The PDK used here is IHP SG13G2 with a modified .lib file: the timing, capacitance and power values were changed, while the .lef, .gds and wire RC files are unchanged. All results below are for the modified .lib, and differ from what the original PDK gives.

<file path="src/rtl/core_csr_access_ctrl_pkg.sv">
// Shared Zicsr encodings, FSM state type and read-only address mask for the CSR access controller.
package core_csr_access_ctrl_pkg;

  localparam logic [1:0] F3_RW = 2'b01;
  localparam logic [1:0] F3_RS = 2'b10;
  localparam logic [1:0] F3_RC = 2'b11;

  // addr[11:10] == 2'b11 marks a read-only CSR
  localparam logic [1:0] CSR_RO_MASK = 2'b11;

  typedef enum logic [1:0] {
    ST_IDLE  = 2'b00,
    ST_READ  = 2'b01,
    ST_WRITE = 2'b10,
    ST_RESP  = 2'b11
  } state_t;

  function automatic logic f3_illegal(input logic [2:0] f3);
    return (f3[1:0] == 2'b00);
  endfunction

endpackage

</file>
<file path="src/rtl/core_csr_wdata_alu.sv">
// Combinational read-modify step for Zicsr ops: new CSR value and write enable.
module core_csr_wdata_alu
  import core_csr_access_ctrl_pkg::*;
#(
  parameter int DATA_W = 32
) (
  input  logic [1:0]        i_op,
  input  logic [DATA_W-1:0] i_old,
  input  logic [DATA_W-1:0] i_src,
  input  logic              i_rs1_nz,
  output logic [DATA_W-1:0] o_new,
  output logic              o_wr_en
);

  always_comb begin
    o_new   = i_src;
    o_wr_en = 1'b0;
    case (i_op)
      F3_RW: begin
        o_new   = i_src;
        o_wr_en = 1'b1;
      end
      F3_RS: begin
        o_new   = i_old | i_src;
        o_wr_en = i_rs1_nz;
      end
      F3_RC: begin
        o_new   = i_old & ~i_src;
        o_wr_en = i_rs1_nz;
      end
      default: begin
        o_new   = i_src;
        o_wr_en = 1'b0;
      end
    endcase
  end

endmodule

</file>
<file path="src/rtl/core_csr_access_ctrl.sv">
// Zicsr initiator: IDLE->READ->WRITE->RESP sequencing of one CSR op against the CSR unit.
// Optional build macro CSR_RO_CHECK_EN flags enabled writes to read-only CSRs as illegal.
module core_csr_access_ctrl
  import core_csr_access_ctrl_pkg::*;
#(
  parameter int CSR_ADDR_WIDTH = 12,
  parameter int CSR_DATA_WIDTH = 32
) (
  input  logic                      clk,
  input  logic                      rst,
  input  logic                      req_valid_i,
  output logic                      req_ready_o,
  input  logic [2:0]                funct3_i,
  input  logic [CSR_ADDR_WIDTH-1:0] csr_addr_i,
  input  logic [4:0]                rs1_idx_i,
  input  logic [CSR_DATA_WIDTH-1:0] rs1_data_i,
  input  logic [4:0]                rd_idx_i,
  output logic [CSR_ADDR_WIDTH-1:0] csr_raddr_o,
  input  logic [CSR_DATA_WIDTH-1:0] csr_rdata_i,
  output logic [CSR_ADDR_WIDTH-1:0] csr_waddr_o,
  output logic [CSR_DATA_WIDTH-1:0] csr_wdata_o,
  output logic                      csr_wr_o,
  output logic                      rsp_valid_o,
  input  logic                      rsp_ready_i,
  output logic [CSR_DATA_WIDTH-1:0] rsp_rdata_o,
  output logic [4:0]                rsp_rd_o,
  output logic                      rsp_err_o
);

  state_t                    r_state;
  state_t                    w_state_nxt;
  logic [2:0]                r_funct3;
  logic [CSR_ADDR_WIDTH-1:0] r_addr;
  logic [4:0]                r_rs1_idx;
  logic [CSR_DATA_WIDTH-1:0] r_rs1_data;
  logic [4:0]                r_rd;
  logic [CSR_DATA_WIDTH-1:0] r_old;

  logic                      w_accept;
  logic [CSR_DATA_WIDTH-1:0] w_src;
  logic [CSR_DATA_WIDTH-1:0] w_new;
  logic                      w_alu_wr_en;
  logic                      w_err;
  logic                      w_wr_en;

  assign w_accept = req_valid_i && (r_state == ST_IDLE);

  always_ff @(posedge clk) begin
    if (rst) r_state <= ST_IDLE;
    else     r_state <= w_state_nxt;
  end

  // Datapath registers carry no reset; every output using them is gated by state.
  always_ff @(posedge clk) begin
    if (w_accept) begin
      r_funct3   <= funct3_i;
      r_addr     <= csr_addr_i;
      r_rs1_idx  <= rs1_idx_i;
      r_rs1_data <= rs1_data_i;
      r_rd       <= rd_idx_i;
    end
    if (r_state == ST_READ) r_old <= csr_rdata_i;
  end

  assign w_src = r_funct3[2] ? {{(CSR_DATA_WIDTH-5){1'b0}}, r_rs1_idx} : r_rs1_data;

  core_csr_wdata_alu #(
    .DATA_W (CSR_DATA_WIDTH)
  ) u_alu (
    .i_op     (r_funct3[1:0]),
    .i_old    (r_old),
    .i_src    (w_src),
    .i_rs1_nz (r_rs1_idx != 5'd0),
    .o_new    (w_new),
    .o_wr_en  (w_alu_wr_en)
  );

`ifdef CSR_RO_CHECK_EN
  logic w_ro;
  assign w_ro  = (r_addr[CSR_ADDR_WIDTH-1:CSR_ADDR_WIDTH-2] == CSR_RO_MASK);
  assign w_err = f3_illegal(r_funct3) || (w_alu_wr_en && w_ro);
`else
  assign w_err = f3_illegal(r_funct3);
`endif

  assign w_wr_en = w_alu_wr_en && !w_err;

  always_comb begin
    w_state_nxt = r_state;
    req_ready_o = 1'b0;
    csr_raddr_o = '0;
    csr_waddr_o = '0;
    csr_wdata_o = '0;
    csr_wr_o    = 1'b0;
    rsp_valid_o = 1'b0;
    rsp_rdata_o = '0;
    rsp_rd_o    = '0;
    rsp_err_o   = 1'b0;
    case (r_state)
      ST_IDLE: begin
        req_ready_o = 1'b1;
        if (req_valid_i) w_state_nxt = ST_READ;
      end
      ST_READ: begin
        csr_raddr_o = r_addr;
        w_state_nxt = ST_WRITE;
      end
      ST_WRITE: begin
        csr_raddr_o = r_addr;
        csr_waddr_o = r_addr;
        csr_wdata_o = w_new;
        csr_wr_o    = w_wr_en;
        w_state_nxt = ST_RESP;
      end
      ST_RESP: begin
        csr_raddr_o = r_addr;
        rsp_valid_o = 1'b1;
        rsp_rdata_o = w_err ? '0 : r_old;
        rsp_rd_o    = r_rd;
        rsp_err_o   = w_err;
        if (rsp_ready_i) w_state_nxt = ST_IDLE;
      end
      default: w_state_nxt = ST_IDLE;
    endcase
  end

endmodule

</file>
<file path="config.mk">
export PLATFORM = ihp-sg13g2
export DESIGN_NAME = core_csr_access_ctrl
export DESIGN_NICKNAME = d
export VERILOG_FILES = /design/src/rtl/core_csr_access_ctrl_pkg.sv /design/src/rtl/core_csr_wdata_alu.sv /design/src/rtl/core_csr_access_ctrl.sv
export SDC_FILE = /design/constraint.sdc
export NUM_CORES = 1
export LEC_CHECK = 0
export BUFFER_PORTS_ARGS = -buffer_cell sg13g2_buf_1
export CORE_ASPECT_RATIO = 1.2
export CORE_UTILIZATION = 51
export CTS_BUF_LIST = sg13g2_buf_16
export CTS_CLUSTER_DIAMETER = 50
export DETAILED_ROUTE_END_ITERATION = 8
export LIB_FILES = /design/modified/sg13g2_stdcell_typ_1p20V_25C.lib
export PLACE_DENSITY_LB_ADDON = 0.05
export SLEW_MARGIN = 20
export SYNTH_ARGS = -nofsm -noshare
export SYNTH_HDL_FRONTEND = slang
export SYNTH_SLANG_ARGS = --single-unit
export TNS_END_PERCENT = 20
</file>
<file path="constraint.sdc">
create_clock -name clk -period 1.6 [get_ports clk]
set_clock_uncertainty 0.05 [all_clocks]
set_input_delay 0.08 -clock clk [delete_from_list [all_inputs] [get_ports clk]]
set_output_delay 0.08 -clock clk [all_outputs]
set_load 0.01 [all_outputs]
</file>
<file path="ihp-sg13g2_excerpts/config.mk">
# Excerpt of ihp-sg13g2/config.mk
# The design's config.mk overrides what is set with ?=.
export DONT_USE_CELLS += \
sg13g2_lgcp_1 \
sg13g2_sighold \
sg13g2_slgcp_1 \
sg13g2_dfrbp_2
export IO_PLACER_V ?= Metal2
export IO_PLACER_H ?= Metal3
export CORE_MARGIN ?= 17.5
export PLACE_DENSITY ?= 0.65
export MIN_ROUTING_LAYER    ?= Metal2
export MAX_ROUTING_LAYER    ?= Metal5
</file>
<file path="ihp-sg13g2_excerpts/tech.lef">
# Excerpt of ihp-sg13g2/lef/sg13g2_tech.lef
LAYER Metal2
  TYPE ROUTING ;
  DIRECTION VERTICAL ;
  PITCH 0.48 ;
  WIDTH 0.20 ;
END Metal2
LAYER Metal3
  TYPE ROUTING ;
  DIRECTION HORIZONTAL ;
  PITCH 0.42 ;
  WIDTH 0.20 ;
END Metal3
LAYER Metal4
  TYPE ROUTING ;
  DIRECTION VERTICAL ;
  PITCH 0.48 ;
  WIDTH 0.20 ;
END Metal4
LAYER Metal5
  TYPE ROUTING ;
  DIRECTION HORIZONTAL ;
  PITCH 0.42 ;
  WIDTH 0.20 ;
END Metal5
# Excerpt of ihp-sg13g2/lef/sg13g2_stdcell.lef
SITE CoreSite
  CLASS CORE ;
  SIZE 0.48 BY 3.78 ;
END CoreSite
</file>
<file path="ihp-sg13g2_excerpts/setRC.tcl">
# Excerpt of ihp-sg13g2/setRC.tcl
# kohm/um and pF/um, for estimates until the routed wires are extracted.
set_layer_rc -layer Metal2 -resistance 2.53519E-03 -capacitance 1.69121E-04
set_layer_rc -layer Metal3 -resistance 1.54329E-03 -capacitance 1.82832E-04
set_layer_rc -layer Metal4 -resistance 6.31424E-04 -capacitance 1.66454E-04
set_layer_rc -layer Metal5 -resistance 6.84051E-04 -capacitance 8.57431E-05
set_wire_rc -signal -resistance 2.07259E-03 -capacitance 1.73072E-04
set_wire_rc -clock -resistance 2.48603E-03 -capacitance 1.44812E-04
</file>
<file path="ihp-sg13g2_excerpts/modified/cells.lib">
/* modified .lib: these are not the original PDK's values */
/* Excerpt of the modified library that the flow read. Cells: for some kinds of gate, the type with
   the most instances after synthesis of the first run. It also covers part of the worst setup path
   after synthesis of the first run. Delay tables are given for some arcs of that path, cut to the
   rows and columns near its slews and loads. Of an arc's conditions, only those that set its delay
   on the path are kept. Further tables are examples, with their first few index points only.
   Everything else is left out. */
/* /design/modified/sg13g2_stdcell_typ_1p20V_25C.lib (modified) */
library (sg13g2_stdcell_typ_1p20V_25C) {
  delay_model : table_lookup;
  capacitive_load_unit (1,pf);
  leakage_power_unit : "1pW";
  time_unit : "1ns";
  voltage_unit : "1V";
  nom_voltage : 1.2;
  power_lut_template (POWER_7x7ds1) {
    variable_1 : input_transition_time;
    variable_2 : total_output_net_capacitance;
  }
  lu_table_template (TIMING_DELAY_7x7ds1) {
    variable_1 : input_net_transition;
    variable_2 : total_output_net_capacitance;
  }
  power_lut_template (passive_POWER_7x1ds1) {
    variable_1 : input_transition_time;
  }
  cell (sg13g2_a21oi_1) {
    area : 9.072;
    cell_leakage_power : 108.753;
    pin (Y) {
      direction : "output";
      function : "!((A1*A2)+B1)";
      timing () {
        related_pin : "A1";
        timing_sense : negative_unate;
        timing_type : combinational;
        cell_rise (TIMING_DELAY_7x7ds1) {
          index_1 ("0.0186, 0.0966");
          index_2 ("0.001, 0.0234");
          values ( \
            "0.0497248, 0.189425", \
            "0.0770067, 0.223832" \
          );
        }
      }
    }
    pin (A1) {
      direction : "input";
      capacitance : 0.00388796;
    }
    pin (A2) {
      direction : "input";
      capacitance : 0.00393384;
    }
    pin (B1) {
      direction : "input";
      capacitance : 0.00371299;
    }
  }
  cell (sg13g2_and2_1) {
    area : 9.072;
    cell_leakage_power : 225.68;
    pin (X) {
      direction : "output";
      function : "(A*B)";
      timing () {
        related_pin : "A";
        timing_sense : positive_unate;
        timing_type : combinational;
        cell_rise (TIMING_DELAY_7x7ds1) {
          index_1 ("0.0186, 0.0966, 0.174");
          index_2 ("0.001, 0.0234");
          values ( \
            "0.0875127, 0.178308", \
            "0.130003, 0.222083", \
            "0.157887, 0.251057" \
          );
        }
      }
    }
    pin (A) {
      direction : "input";
      capacitance : 0.00345788;
    }
    pin (B) {
      direction : "input";
      capacitance : 0.00344912;
    }
  }
  cell (sg13g2_buf_1) {
    area : 7.2576;
    cell_leakage_power : 174.301;
    pin (X) {
      direction : "output";
      function : "A";
    }
    pin (A) {
      direction : "input";
      capacitance : 0.00285187;
    }
  }
  cell (sg13g2_buf_4) {
    area : 14.5152;
    pin (X) {
      direction : "output";
      function : "A";
      timing () {
        related_pin : "A";
        timing_sense : positive_unate;
        timing_type : combinational;
        cell_rise (TIMING_DELAY_7x7ds1) {
          index_1 ("0.0186, 0.0966, 0.174");
          index_2 ("0.001, 0.0936");
          values ( \
            "0.0616505, 0.127431", \
            "0.0979289, 0.164738", \
            "0.1236, 0.192561" \
          );
        }
      }
    }
    pin (A) {
      direction : "input";
      capacitance : 0.00466471;
    }
  }
  cell (sg13g2_dfrbpq_1) {
    area : 48.9888;
    cell_leakage_power : 500.306;
    pin (Q) {
      direction : "output";
      function : "IQ";
      timing () {
        related_pin : "CLK";
        timing_sense : non_unate;
        timing_type : rising_edge;
        cell_rise (TIMING_DELAY_7x7ds1) {
          index_1 ("0.0186, 0.0966, 0.174");
          index_2 ("0.001, 0.0234");
          values ( \
            "0.24072, 0.341196", \
            "0.29858, 0.399941", \
            "0.33811, 0.439285" \
          );
        }
      }
    }
    pin (CLK) {
      direction : "input";
      capacitance : 0.0026312;
      internal_power () {
        rise_power (passive_POWER_7x1ds1) {
          index_1 ("0.0186, 0.0966");
          values ( \
            "0.0108259, 0.0104473" \
          );
        }
      }
    }
    pin (D) {
      direction : "input";
      capacitance : 0.00134864;
    }
    pin (RESET_B) {
      direction : "input";
      capacitance : 0.00483233;
    }
    ff (IQ,IQN) {
      clear : "RESET_B'";
      clocked_on : "CLK";
      next_state : "D";
    }
  }
  cell (sg13g2_inv_1) {
    area : 5.4432;
    cell_leakage_power : 59.853;
    pin (Y) {
      direction : "output";
      function : "!(A)";
      timing () {
        related_pin : "A";
        timing_sense : negative_unate;
        timing_type : combinational;
        cell_fall (TIMING_DELAY_7x7ds1) {
          index_1 ("0.0186, 0.0966");
          index_2 ("0.001, 0.0234");
          values ( \
            "0.019685, 0.0714267", \
            "0.0392874, 0.116671" \
          );
        }
      }
    }
    pin (A) {
      direction : "input";
      capacitance : 0.00278143;
    }
  }
  cell (sg13g2_mux2_1) {
    area : 18.144;
    cell_leakage_power : 243.876;
    pin (X) {
      direction : "output";
      function : "(!S*A0)+(S*A1)";
      timing () {
        related_pin : "S";
        timing_sense : negative_unate;
        timing_type : combinational;
        when : "(A0 * !A1)";
        cell_fall (TIMING_DELAY_7x7ds1) {
          index_1 ("0.0966, 0.174");
          index_2 ("0.001, 0.0234");
          values ( \
            "0.239069, 0.330816", \
            "0.26864, 0.360223" \
          );
        }
      }
      internal_power () {
        related_pin : "S";
        rise_power (POWER_7x7ds1) {
          index_1 ("0.0186, 0.0966, 0.174");
          index_2 ("0.001, 0.0234, 0.039");
          values ( \
            "0.010166, 0.0105923, 0.0106231", \
            "0.0100637, 0.0104683, 0.0105337", \
            "0.0100287, 0.0103541, 0.0104231" \
          );
        }
      }
    }
    pin (A0) {
      direction : "input";
      capacitance : 0.00392058;
    }
    pin (A1) {
      direction : "input";
      capacitance : 0.0040673;
    }
    pin (S) {
      direction : "input";
      capacitance : 0.00712094;
    }
  }
  cell (sg13g2_nand2b_1) {
    area : 9.072;
    cell_leakage_power : 190.355;
    pin (Y) {
      direction : "output";
      function : "!(!A_N*B)";
      timing () {
        related_pin : "A_N";
        timing_sense : positive_unate;
        timing_type : combinational;
        cell_rise (TIMING_DELAY_7x7ds1) {
          index_1 ("0.0186, 0.0966");
          index_2 ("0.001, 0.0234");
          values ( \
            "0.0588616, 0.132846", \
            "0.0965484, 0.171178" \
          );
        }
      }
      internal_power () {
        related_pin : "B";
        rise_power (POWER_7x7ds1) {
          index_1 ("0.0186, 0.0966");
          index_2 ("0.001, 0.0234");
          values ( \
            "0.00262783, 0.00282478", \
            "0.00244175, 0.00265512" \
          );
        }
      }
    }
    pin (A_N) {
      direction : "input";
      capacitance : 0.0024664;
    }
    pin (B) {
      direction : "input";
      capacitance : 0.00332791;
    }
  }
  cell (sg13g2_nor2_1) {
    area : 7.2576;
    pin (Y) {
      direction : "output";
      function : "!(A+B)";
      timing () {
        related_pin : "B";
        timing_sense : negative_unate;
        timing_type : combinational;
        cell_rise (TIMING_DELAY_7x7ds1) {
          index_1 ("0.0186, 0.0966, 0.174");
          index_2 ("0.001, 0.0234, 0.039");
          values ( \
            "0.0496212, 0.235038, 0.361168", \
            "0.0816456, 0.284463, 0.410733", \
            "0.0989439, 0.331029, 0.459101" \
          );
        }
      }
    }
    pin (A) {
      direction : "input";
      capacitance : 0.00337515;
    }
    pin (B) {
      direction : "input";
      capacitance : 0.00324016;
    }
  }
  cell (sg13g2_nor2b_1) {
    area : 9.072;
    cell_leakage_power : 164.125;
    pin (Y) {
      direction : "output";
      function : "!(A+!B_N)";
    }
    pin (A) {
      direction : "input";
      capacitance : 0.00324506;
    }
    pin (B_N) {
      direction : "input";
      capacitance : 0.00251518;
    }
  }
  cell (sg13g2_tiehi) {
    area : 7.2576;
    cell_leakage_power : 65.034;
    pin (L_HI) {
      direction : "output";
      function : "1";
    }
  }
}
</file>
# results with the modified .lib
-- The excerpt's cells in the synthesized netlist of the first run
- cells by type (cell type ; count ; total area (µm²)):
    mux2_1 ; 94 ; 1705.5
    dfrbpq_1 ; 91 ; 4458.0
    nand2b_1 ; 55 ; 499.0
    and2_1 ; 53 ; 480.8
    a21oi_1 ; 27 ; 244.9
    buf_1 ; 17 ; 123.4
    nor2b_1 ; 15 ; 136.1
    buf_4 ; 6 ; 87.1
    nor2_1 ; 3 ; 21.8
    tiehi ; 1 ; 7.3
    inv_1 ; 1 ; 5.4
    types not in the excerpt (10) ; 62 ; 578.8
    all cells ; 425 ; 8348.0

-- Cell delays on the worst setup path before layout of the first run
OpenSTA, ideal clock, no wires.
- path type: reg2reg
- clock arrival at the launching flip-flop: 0.0000 ns
- arc by arc (cell type ; arc ; transitions ; input slew (ns) ; load capacitance (pF) ; cell delay (ns)):
    dfrbpq_1 ; CLK -> Q ; rise -> rise ; 0.0000 ; 0.0049 ; 0.2442
    buf_4 ; A -> X ; rise -> rise ; 0.0492 ; 0.0253 ; 0.0932
    inv_1 ; A -> Y ; rise -> fall ; 0.0376 ; 0.0072 ; 0.0405
    nor2_1 ; B -> Y ; fall -> rise ; 0.0315 ; 0.0029 ; 0.0708
    buf_1 ; A -> X ; rise -> rise ; 0.0631 ; 0.0244 ; 0.1197
    buf_2 ; A -> X ; rise -> rise ; 0.0940 ; 0.0719 ; 0.1727
    mux2_1 ; S -> X ; rise -> fall ; 0.1348 ; 0.0014 ; 0.2551
- arrival time: 0.9963 ns
- data required time: 1.3555 ns
- setup slack: 0.3592 ns

# results with the modified .lib
==> results.toml, run 1 <==
[sta]
fin_crit_sh_pct = 92.9
slew_headroom_pct = 88.7
fmax_mhz = 673
setup_tns_ps = 0
final_max_slew_viol_count = 0
worst_slew_pin_slew_ps = 282
grt_setup_unrepaired = "false"
setup_viol = 0
min_period_ps = 1490
drv_fanout = 1
hold_viol = 0

[power]
p_comb_share_pct = 16.8
switching_share_pct = 18.9
seq_power_share_pct = 47.6
p_sw_uw = 1550
power.internal_uw = 6620
leakagePower_uw = 0.419
p_clk_share_pct = 35.6
ir_worst_vdd_v = 0.0251
finalPower_uw = 8160
power.density_nw_per_um2 = 719

[layout]
final_cell_mix = "buf_1 (208), mux2_1 (94), tiehi (91)"
multiInputGateArea_sq_um = 3570
regArea_sq_um = 4460
antenna_cells = 0
fin_nets = 830
n_fill_cell = 751
drive_gt1_share_pct = 6.89
layout_commonest_cell = "buf_1"
syn2layout_area_growth_pct = 36.1

[synth]
yosys.area.top_type = "dfrbpq_1"
netlist.area_leader.share_pct = 53.4
synth-warning-count = 1
netlist_area_sq_um = 8350
synth.avg_cell_area_sq_um = 19.6
yosys-top-cells-area = "dfrbpq_1 (53%), mux2_1 (20%), nand2b_1 (6.0%), and2_1 (5.8%), a21oi_1 (2.9%)"
ys_seq_elements = 91
ys_types = 21
ys_seq_area_share_pct = 53.4
syn_inst = 425

[grt]
gr-total-overflow = 0
antenna_found_initial = 0
grt_first_pass_wirelength_mm = 28.1
grt_max_degree = 17
grt_pass1_vias = 4005
grt_use_total_pct = 9.43

[critical_path]
arrival_ps = 1360
worstSetupPathType = "reg2out"
end_kind = "output port"
worst_setup_path_start_kind = "register"
critical_path_required_ps = 1470
crit_path_max_fanout = 8

[worst_hold_path]
hp-class = "in2reg"

[detailed_routing]
drc_errors = 0
antenna_left = 0
wl_mm = 18.6
avgRoutedWirePerCell_um = 25.1
drt_iter0_drc = 169
dr_total_vias = 3737
dr.pass1.iters = 4
viasPerCell = 5.05

[placed_design]
port_buffers = 189
routabilityCongestion = 0.596
hpwl_mm = 15.2

[clock_network]
cts_tree = "done"
clock_latency_ps = 200
h-tree-depth = 4
cts_buffers = 17
cts_setup_buffers = 0
path_clk_slew_ps = 20
clockBufferDepth = 2
cts_root_buffer = "buf_16"
cts_sinks = 91

[floorplanning]
pin_count = 190
start_util_pct = 52.8
die_area_sq_um = 26600
fp.dieH_um = 175
die_w_um = 152
fp-row-count = 36
taps = 0
core_area_sq_um = 15800

[status]
violations = "fanout limit"
run_status = "finished with violations"

[flow_run]
drv_cap = 0
[timing repair]
| item | in CTS | in global routing |
|---|---|---|
| pin swaps | 0 | 1 |
| hold buffers | 1 | 0 |
| endpoints found under the hold margin | 2 | 0 |
| gates resized for setup | 6 | 7 |
| endpoints found under the setup margin | 37 | 31 |
[power by group through the flow]
| stage | clock [uW] | combinational (uW) | sequential, uW |
|---|---|---|---|
| after CTS | 2930 | 1370 | 3900 |
| after floorplan | 0 | 1000 | 3810 |
| after global placement | 0 | 1320 | 3900 |
| after detailed placement | 0 | 1350 | 3910 |
| final | 2900 | 1370 | 3890 |
| after global routing | 3020 | 1490 | 3930 |
[area by class of cell]
cell class              instances  area share (%)
flip-flops and latches         91            39.3
multi-input cells             298            31.5
repair buffers                237            16.4
clock inverters                 5           0.240
clock buffers                  17            6.79
inverters                       1          0.0479
tie cells                      91            5.81
[cell usage after synthesis, drive strengths merged]
master and count:
nand2 8, nand2b 55, a21o 5, mux2 94, dfrbpq 91, nor2 4
buf 34, a22oi 1, tiehi 1, nand3 27, and2 53, a21oi 27
nor2b 15, nor4 1, inv 1, nor3 7, and3 1
[worst max-delay path: stages, from the launching register on]
cell	delay [ps]
dfrbpq_1	290
buf_2	130
buf_2	140
buf_2	140
buf_2	130
nand3_1	110
a21oi_1	120
buf_1	100
[per-stage QoR]
step / std cells / hold slack [ps] / instance area, sq um / util [%] / setup WS, ps
after floorplan: 515 / 115 / 9000 / - / 359
after CTS: 740 / 59.3 / 11300 / 71.7 / 11.5
after global placement: 717 / 192 / 10500 / 66.5 / 89.9
final: 740 / 77.7 / 11400 / 71.9 / 114
after global routing: 740 / 59.1 / 11400 / 71.9 / 6.49
after detailed placement: 717 / 200 / 10500 / 66.5 / 41.8
[per-layer routing]
metal / vias up / part of all wire (%) / track usage [%] / wire length (um)
Metal5: - / 0 / 0 / 0
Metal4: 0 / 1.9 / 0 / 361
Metal3: 52 / 43 / 14.4 / 7990
Metal2: 1641 / 55 / 24.5 / 10200
Metal1: 2044 / - / - / -
[cells by family after synthesis]
family                 count (synthesis)  synth area share [%]
AOI/OAI and AO/OA                     33                  3.82
DFF                                   91                  53.4
and+or+nand+nor                      171                  18.5
buffers and inverters                 35                  3.78
other                                  1                0.0869
muxes                                 94                  20.4
[sequential cells by signal, indices dropped and copies added (netlist names)]
name / flops
r_state: 2
r_funct3: 3
r_rs1_idx: 5
r_rd: 5
r_addr: 12
r_old: 32
r_rs1_data: 32
[final timing paths]
kind	depth (start not counted)	start	end	slack [ps]
min reg2reg	1	r_rs1_data[28]	r_rs1_data[28]	440
max reg2reg	5	r_state[0]	r_old[17]	180
min	2	csr_rdata_i[3]	r_old[3]	80
max	7	r_funct3[1]	csr_wdata_o[5]	110
No activity file was read; power rests on OpenSTA's default activity.
==> run 2, diff against run 1 <==
Settings changed: ABC_AREA from default to 1, CORE_UTILIZATION 51 to 47.
Clock period 1.6 ns to 1.2 ns, I/O delays scaled along.
# results with the modified .lib
==> run 2 against run 1 <==
Compared with the run above: the run ends with fanout limit, setup timing unresolved; clock-buffer cell count did not move; routed wire length rose by 32%; area after synthesis rose by 12%; critical endpoint is now csr_wdata_o[11]; hold slack got worse by 66 ps; final cell count rose by 51%; first-iteration DRC count rose by 60%; sequential power rose by 35%; global-route usage rose by 0.64 points.
==> results.toml, run 2 <==
[detailed_routing]
dr_total_vias = 5539
wl_mm = 24.5
antenna_left = 0
drc_errors = 0
metal3WireLength_mm = 10.0
viasPerCell = 4.94
avgRoutedWirePerCell_um = 21.9
dr.pass1.iters = 4
metal2Wirelength_mm = 13.7
wl_metal4_um = 727
drt_iter0_drc = 270

[clock_network]
clock_latency_ps = 200
cts_tree = "done"
clockBufferDepth = 2
cts_root_buffer = "buf_16"
h-tree-depth = 4
cts_buffers = 17
cts_sinks = 91
path_clk_slew_ps = 20

[synth]
netlist.area_leader.share_pct = 47.8
ys.flop_type = "dfrbpq_1"
synth_xor_area_share_pct = 0
synth_comb_area_leader = "simple AND/OR/NAND/NOR gates"
ys_seq_elements = 91
synth.most_common_cell = "nand2_1"
yosys-top-cells-area = "dfrbpq_1 (48%), nand2_1 (15%), o21ai_1 (11%), inv_1 (8.3%), and3_1 (4.4%)"
synth.avg_cell_area_sq_um = 13.1
ys_seq_area_share_pct = 47.8
synth.mux.area_fraction_pct = 0
netlist_area_sq_um = 9320
yosys.area.top_type = "dfrbpq_1"
synth-warning-count = 1
syn_inst = 714
ys_types = 17
synth_compound_area_share_pct = 11.7
synth-simple-area-share_pct = 27.3
synthTopCellsByCount = "nand2_1 (196), inv_1 (142), o21ai_1 (118)"

[floorplanning]
fp.dieH_um = 189
fp-row-count = 40
taps = 0
die_area_sq_um = 31000
pin_count = 190
start_util_pct = 48.1
core_area_sq_um = 19400
die_w_um = 164

[sta]
drv_fanout = 1
worst_slew_pin_slew_ps = 242
slew_headroom_pct = 90.4
grt_setup_unrepaired = "true"
worst_slack_ps = -145
final_max_slew_viol_count = 0
hold_viol = 0
min_period_ps = 1340
setup_viol = 86
fmax_mhz = 744
fin_crit_sh_pct = 112
setup_tns_ps = -3230

[layout]
fin_nets = 1211
drive_gt1_share_pct = 25.5
fin_area_sq_um = 15000
stdcell_count = 1121
final_cell_mix = "nand2_1 (157), buf_1 (148), inv_1 (137)"
reg_top3 = "r_old: 32 flops, r_rs1_data: 32 flops, r_addr: 12 flops"
syn2layout_area_growth_pct = 61.0
n_fill_cell = 816
antenna_cells = 0
layout_commonest_cell = "nand2_1"

[critical_path]
critPathSlowestCell = "dfrbpq_2"
worst-path-buf-inv = 5
critical_path_required_ps = 1090
cp_top_family = "buffers and inverters"
worstSetupPathType = "reg2out"
arrival_ps = 1230
path_cells = "buf_8 > buf_16 > buf_8 > buf_16 > o21ai_1 > nand2_1 > nor2_1 > buf_2"
end_kind = "output port"
worst_setup_path_start_kind = "register"
crit_path_max_fanout = 6
critical-path-max-stage-delay_ps = 300

[status]
violations = "fanout limit, setup timing"
run_status = "finished with violations"

[power]
p_comb_share_pct = 25.8
switching_share_pct = 21.8
power.internal_uw = 9620
p_clk_share_pct = 31.7
ir_worst_vdd_v = 0.0252
p_sw_uw = 2680
seq_power_share_pct = 42.6
power.density_nw_per_um2 = 819
leakagePower_uw = 0.534

[placed_design]
numPlacedInstances = 1032
port_buffers = 189
hpwl_mm = 18.0
routabilityCongestion = 0.555
preCtsSetupSlack_ps = -65.6
dpl_cell_area_sq_um = 11800

[grt]
gr-total-overflow = 0
grt_first_pass_wirelength_mm = 35.6
antenna_found_initial = 0
grt_use_total_pct = 10.1
grt_pass1_vias = 5494
grt_max_degree = 17

[worst_hold_path]
hp-class = "in2reg"

[flow_run]
drv_cap = 0
-- run 2: cell types whose count changed after synthesis, sizes merged, moves of 28 or more --
cell	delta
o21ai	+118
inv	+141
nand2	+188
nor2	+28
and3	+31
nand2b	-51
and2	-53
mux2	-94
-- run 2: worst register-to-register path, stage by stage (launching register included) --
cell      delay (ps)
dfrbpq_2         310
buf_1             90
nand2b_1         180
buf_4            130
buf_1             90
o21ai_1          160
-- run 2: power groups by stage --
stage,Combinational [uW],Clock [uW],Sequential (uW)
2_1_floorplan,1270,0,5110
3_3_place_gp,1840,0,5200
3_5_place_dp,1900,0,5220
4_1_cts,2340,3950,5210
5_1_grt,3400,4030,5290
6_report,3170,3900,5240
-- run 2: cell type report --
cell class	instances	area [sq um]	share of cell area, %
clock inverter	5	27.2	0.181
tie	91	660	4.40
sequential	91	4470	29.8
clock buffer	17	771	5.14
inverter	142	813	5.42
timing repair buffer	342	4190	27.9
multi-input combinational	433	4080	27.2
-- run 2: repair_timing --
action                                  CTS  global route
endpoints found under the setup margin  133           158
pin swaps                                19            46
setup buffers                            11            17
hold buffers                             36             3
hold endpoints to repair                 36             3
gates resized for setup                 148           170
gates cloned                              0             0
-- run 2: cells by family after synthesis --
group / count (synthesis)
AND/OR/NAND/NOR: 313
buffers and inverters: 189
AO/OA/AOI/OAI: 120
flip-flops: 91
other: 1
-- run 2: routing by layer --
metal,vias to the layer above,part of all wire (%),track usage (%)
Metal2,2450,56,26.2
Metal4,0,3.0,0
Metal3,118,41,15.2
Metal5,-,0,0
Metal1,2971,-,-
-- run 2: final timing paths --
check,cells past startpoint,slack [ps],end,from
setup / recovery,8,-140,csr_wdata_o[11],r_funct3[2]
hold reg to reg,2,370,r_rs1_data[31],r_rs1_data[31]
setup reg to reg,5,-40,r_old[24],r_state[1]
hold / removal,3,10,r_rs1_data[16],rs1_data_i[16]
-- run 2: metrics by stage --
step           hold slack (ps)  utilization (%)  power (uW)
6_report                  11.2             77.5       12300
5_1_grt                   5.52             77.5       12700
4_1_cts                  0.382             71.1       11500
3_5_place_dp               166             60.6        7120
3_3_place_gp               154             60.6        7040
2_1_floorplan             82.8                -        6380
==> run 3, diff against run 2 <==
Settings changed: CORE_UTILIZATION 47 to 48, SLEW_MARGIN 20 to default, SYNTH_HIERARCHICAL from default to 1.
# results with the modified .lib
==> run 3 against run 2 <==
Compared with the run above: the flow still finishes with violations (fanout limit, setup timing); die area increased by 0.60%; non-clock buffer count decreased by 33; cell area decreased by 5.1%; routed wire length decreased by 4.0%; clock power about the same; power decreased by 4.0%; hold slack about the same; clock-buffer cell count unchanged.
==> results.toml, run 3 <==
[clock_network]
cts_tree = "done"
cts_root_buffer = "buf_16"
path_clk_slew_ps = 20
h-tree-depth = 4
clock_latency_ps = 200
clockBufferDepth = 2
cts_sinks = 91
cts_buffers = 17

[detailed_routing]
dr.pass1.iters = 5
drc_errors = 0
metal3WireLength_mm = 9.62
dr_total_vias = 5456
wl_metal4_um = 326
drt_iter0_drc = 206
viasPerCell = 4.75
metal2Wirelength_mm = 13.6
antenna_left = 0
avgRoutedWirePerCell_um = 20.5
wl_mm = 23.5

[power]
p_comb_share_pct = 23.8
p_sw_uw = 2640
leakagePower_uw = 0.516
ir_worst_vdd_v = 0.0131
seq_power_share_pct = 43.2
power.density_nw_per_um2 = 829
power.internal_uw = 9170
p_clk_share_pct = 33.0
switching_share_pct = 22.3

[sta]
grt_setup_unrepaired = "true"
drv_fanout = 1
final_max_slew_viol_count = 0
worst_slew_pin_slew_ps = 252
fin_crit_sh_pct = 107
worst_slack_ps = -85.4
slew_headroom_pct = 90.0
whs_ps = 11.6
setup_tns_ps = -1430
hold_viol = 0
min_period_ps = 1290
fmax_mhz = 778
setup_viol = 53

[layout]
drive_gt1_share_pct = 21.5
n_fill_cell = 999
antenna_cells = 0
final_cell_mix = "nand2_1 (235), buf_1 (155), inv_1 (143)"
reg_top3 = "r_old: 32 flops, r_rs1_data: 32 flops, r_addr: 12 flops"
fin_area_sq_um = 14200
multiInputGateArea_sq_um = 4170
fin_nets = 1238
layout_commonest_cell = "nand2_1"
syn2layout_area_growth_pct = 48.4
regArea_sq_um = 4470

[synth]
ys_types = 19
netlist_area_sq_um = 9590
synth.avg_cell_area_sq_um = 12.4
ys_seq_area_share_pct = 46.5
ys.flop_type = "dfrbpq_1"
netlist.area_leader.share_pct = 46.5
yosys-top-cells-area = "dfrbpq_1 (46%), nand2_1 (20%), inv_1 (8.7%), nand3_1 (8.4%), a21oi_1 (3.1%)"
yosys.area.top_type = "dfrbpq_1"
syn_inst = 776
synth-warning-count = 4
ys_seq_elements = 91
synth.most_common_cell = "nand2_1"
synthTopCellsByCount = "nand2_1 (262), inv_1 (153), dfrbpq_1 (91)"

[floorplanning]
taps = 0
fp-row-count = 40
die_area_sq_um = 31100
die_w_um = 164
fp.dieH_um = 190
pin_count = 190
core_area_sq_um = 19500
start_util_pct = 49.3

[critical_path]
startpoint = "r_funct3[2]"
cp_num_cells = 11
worst-path-buf-inv = 7
r2r-end = "r_rs1_idx[3]"
reg2reg_from = "r_state[1]"
worstSetupPathType = "reg2out"
critical_path_required_ps = 1090
end_kind = "output port"
critical-path-max-stage-delay_ps = 290
critPathSlowestCell = "dfrbpq_2"
path_cells = "inv_4 > buf_8 > buf_4 > nand2_1 > inv_1 > inv_1 > nand3_1 > nand2_1 > nand2_1 > inv_1 > buf_2"
arrival_ps = 1180
endpoint = "csr_wdata_o[30]"
cp_top_family = "buffers and inverters"
worst_setup_path_start_kind = "register"
r2r_cells = 9
ff2ff_setup_slack_ps = -30
crit_path_max_fanout = 8

[flow_run]
drv_cap = 0

[grt]
grt_use_total_pct = 9.79
gr-total-overflow = 0
grt_pass1_vias = 5515
antenna_found_initial = 0
grt_first_pass_wirelength_mm = 35.1
grt_max_degree = 17

[placed_design]
dpl_cell_area_sq_um = 12000
routabilityCongestion = 0.570
hpwl_mm = 18.5
port_buffers = 189

[status]
run_status = "finished with violations"
violations = "fanout limit, setup timing"

[worst_hold_path]
hp-class = "in2reg"
[run 3: changes by cell type after synthesis, sizes merged, moves of 3 or more]
cell,delta
nor2,+4
nand2b,-3
nand2,+73
nor2b,-5
o21ai,-112
a21oi,+31
inv,+12
nand3,+84
nor3,+6
and3,-32
[run 3: worst min-delay path by stage]
stage                   start        endpoint  cells past startpoint
3_3_place_gp              rst      r_state[0]                      2
4_1_cts          rs1_idx_i[4]    r_rs1_idx[4]                      3
2_1_floorplan             rst      r_state[0]                      1
6_report       rs1_data_i[31]  r_rs1_data[31]                      3
3_5_place_dp              rst      r_state[0]                      2
5_1_grt        rs1_data_i[31]  r_rs1_data[31]                      3
[run 3: worst register-to-register path: stages, from the launching register on]
cell and delay (ps):
dfrbpq_2 290, buf_1 80, nor2_2 100, buf_2 110, nand2_2 90, buf_8 110
buf_8 70, buf_16 70, nand2_1 40, nand2_1 50
[run 3: cells by family (layout without fill, tap and decap cells)]
group | Yosys count | in the layout | synth area share, %
AND/OR/NAND/NOR | 442 | 442 | 36.4
buffers and inverters | 203 | 485 | 13.4
flip-flops | 91 | 91 | 46.5
AO/OA/AOI/OAI | 39 | 39 | 3.69
other | 1 | 91 | 0.0757
[run 3: power groups by stage]
stage / clock network (uW) / logic [uW] / registers (uW)
2_1_floorplan: 0 / 1480 / 5020
3_3_place_gp: 0 / 2150 / 5100
3_5_place_dp: 0 / 2180 / 5100
4_1_cts: 3930 / 2370 / 5090
5_1_grt: 4050 / 3080 / 5150
6_report: 3900 / 2810 / 5100
[run 3: final cells by class]
cell class	count	share of cell area, %
multi-input combinational	481	29.3
tie	91	4.64
clock buffer	17	5.42
inverter	154	6.19
sequential	91	31.4
timing repair buffer	309	22.9
clock inverter	5	0.191
[run 3: repair_timing]
action                                 CTS  global route
resized for setup                       61           171
pin swaps                                5            38
hold buffers                            17             0
setup buffers                            7             6
setup endpoints to repair              113           169
endpoints found under the hold margin   17             0
[run 3: stage by stage]
| step | setup WS (ps) | total power, uW | instances | utilization, % |
|---|---|---|---|---|
| CTS | -94.5 | 11400 | 1142 | 68.9 |
| finish | -85.4 | 11800 | 1148 | 73.2 |
| floorplan | 92.4 | 6500 | 866 | - |
| global route | -223 | 12300 | 1148 | 73.2 |
| global placement | 22.4 | 7240 | 1095 | 61.7 |
| detailed placement | -39.1 | 7280 | 1096 | 61.8 |
[run 3: per-layer routing]
layer,share of wire [%],GRT usage [%]
Metal5,0,0
Metal4,1.4,0
Metal3,41,15.1
Metal2,58,25.0
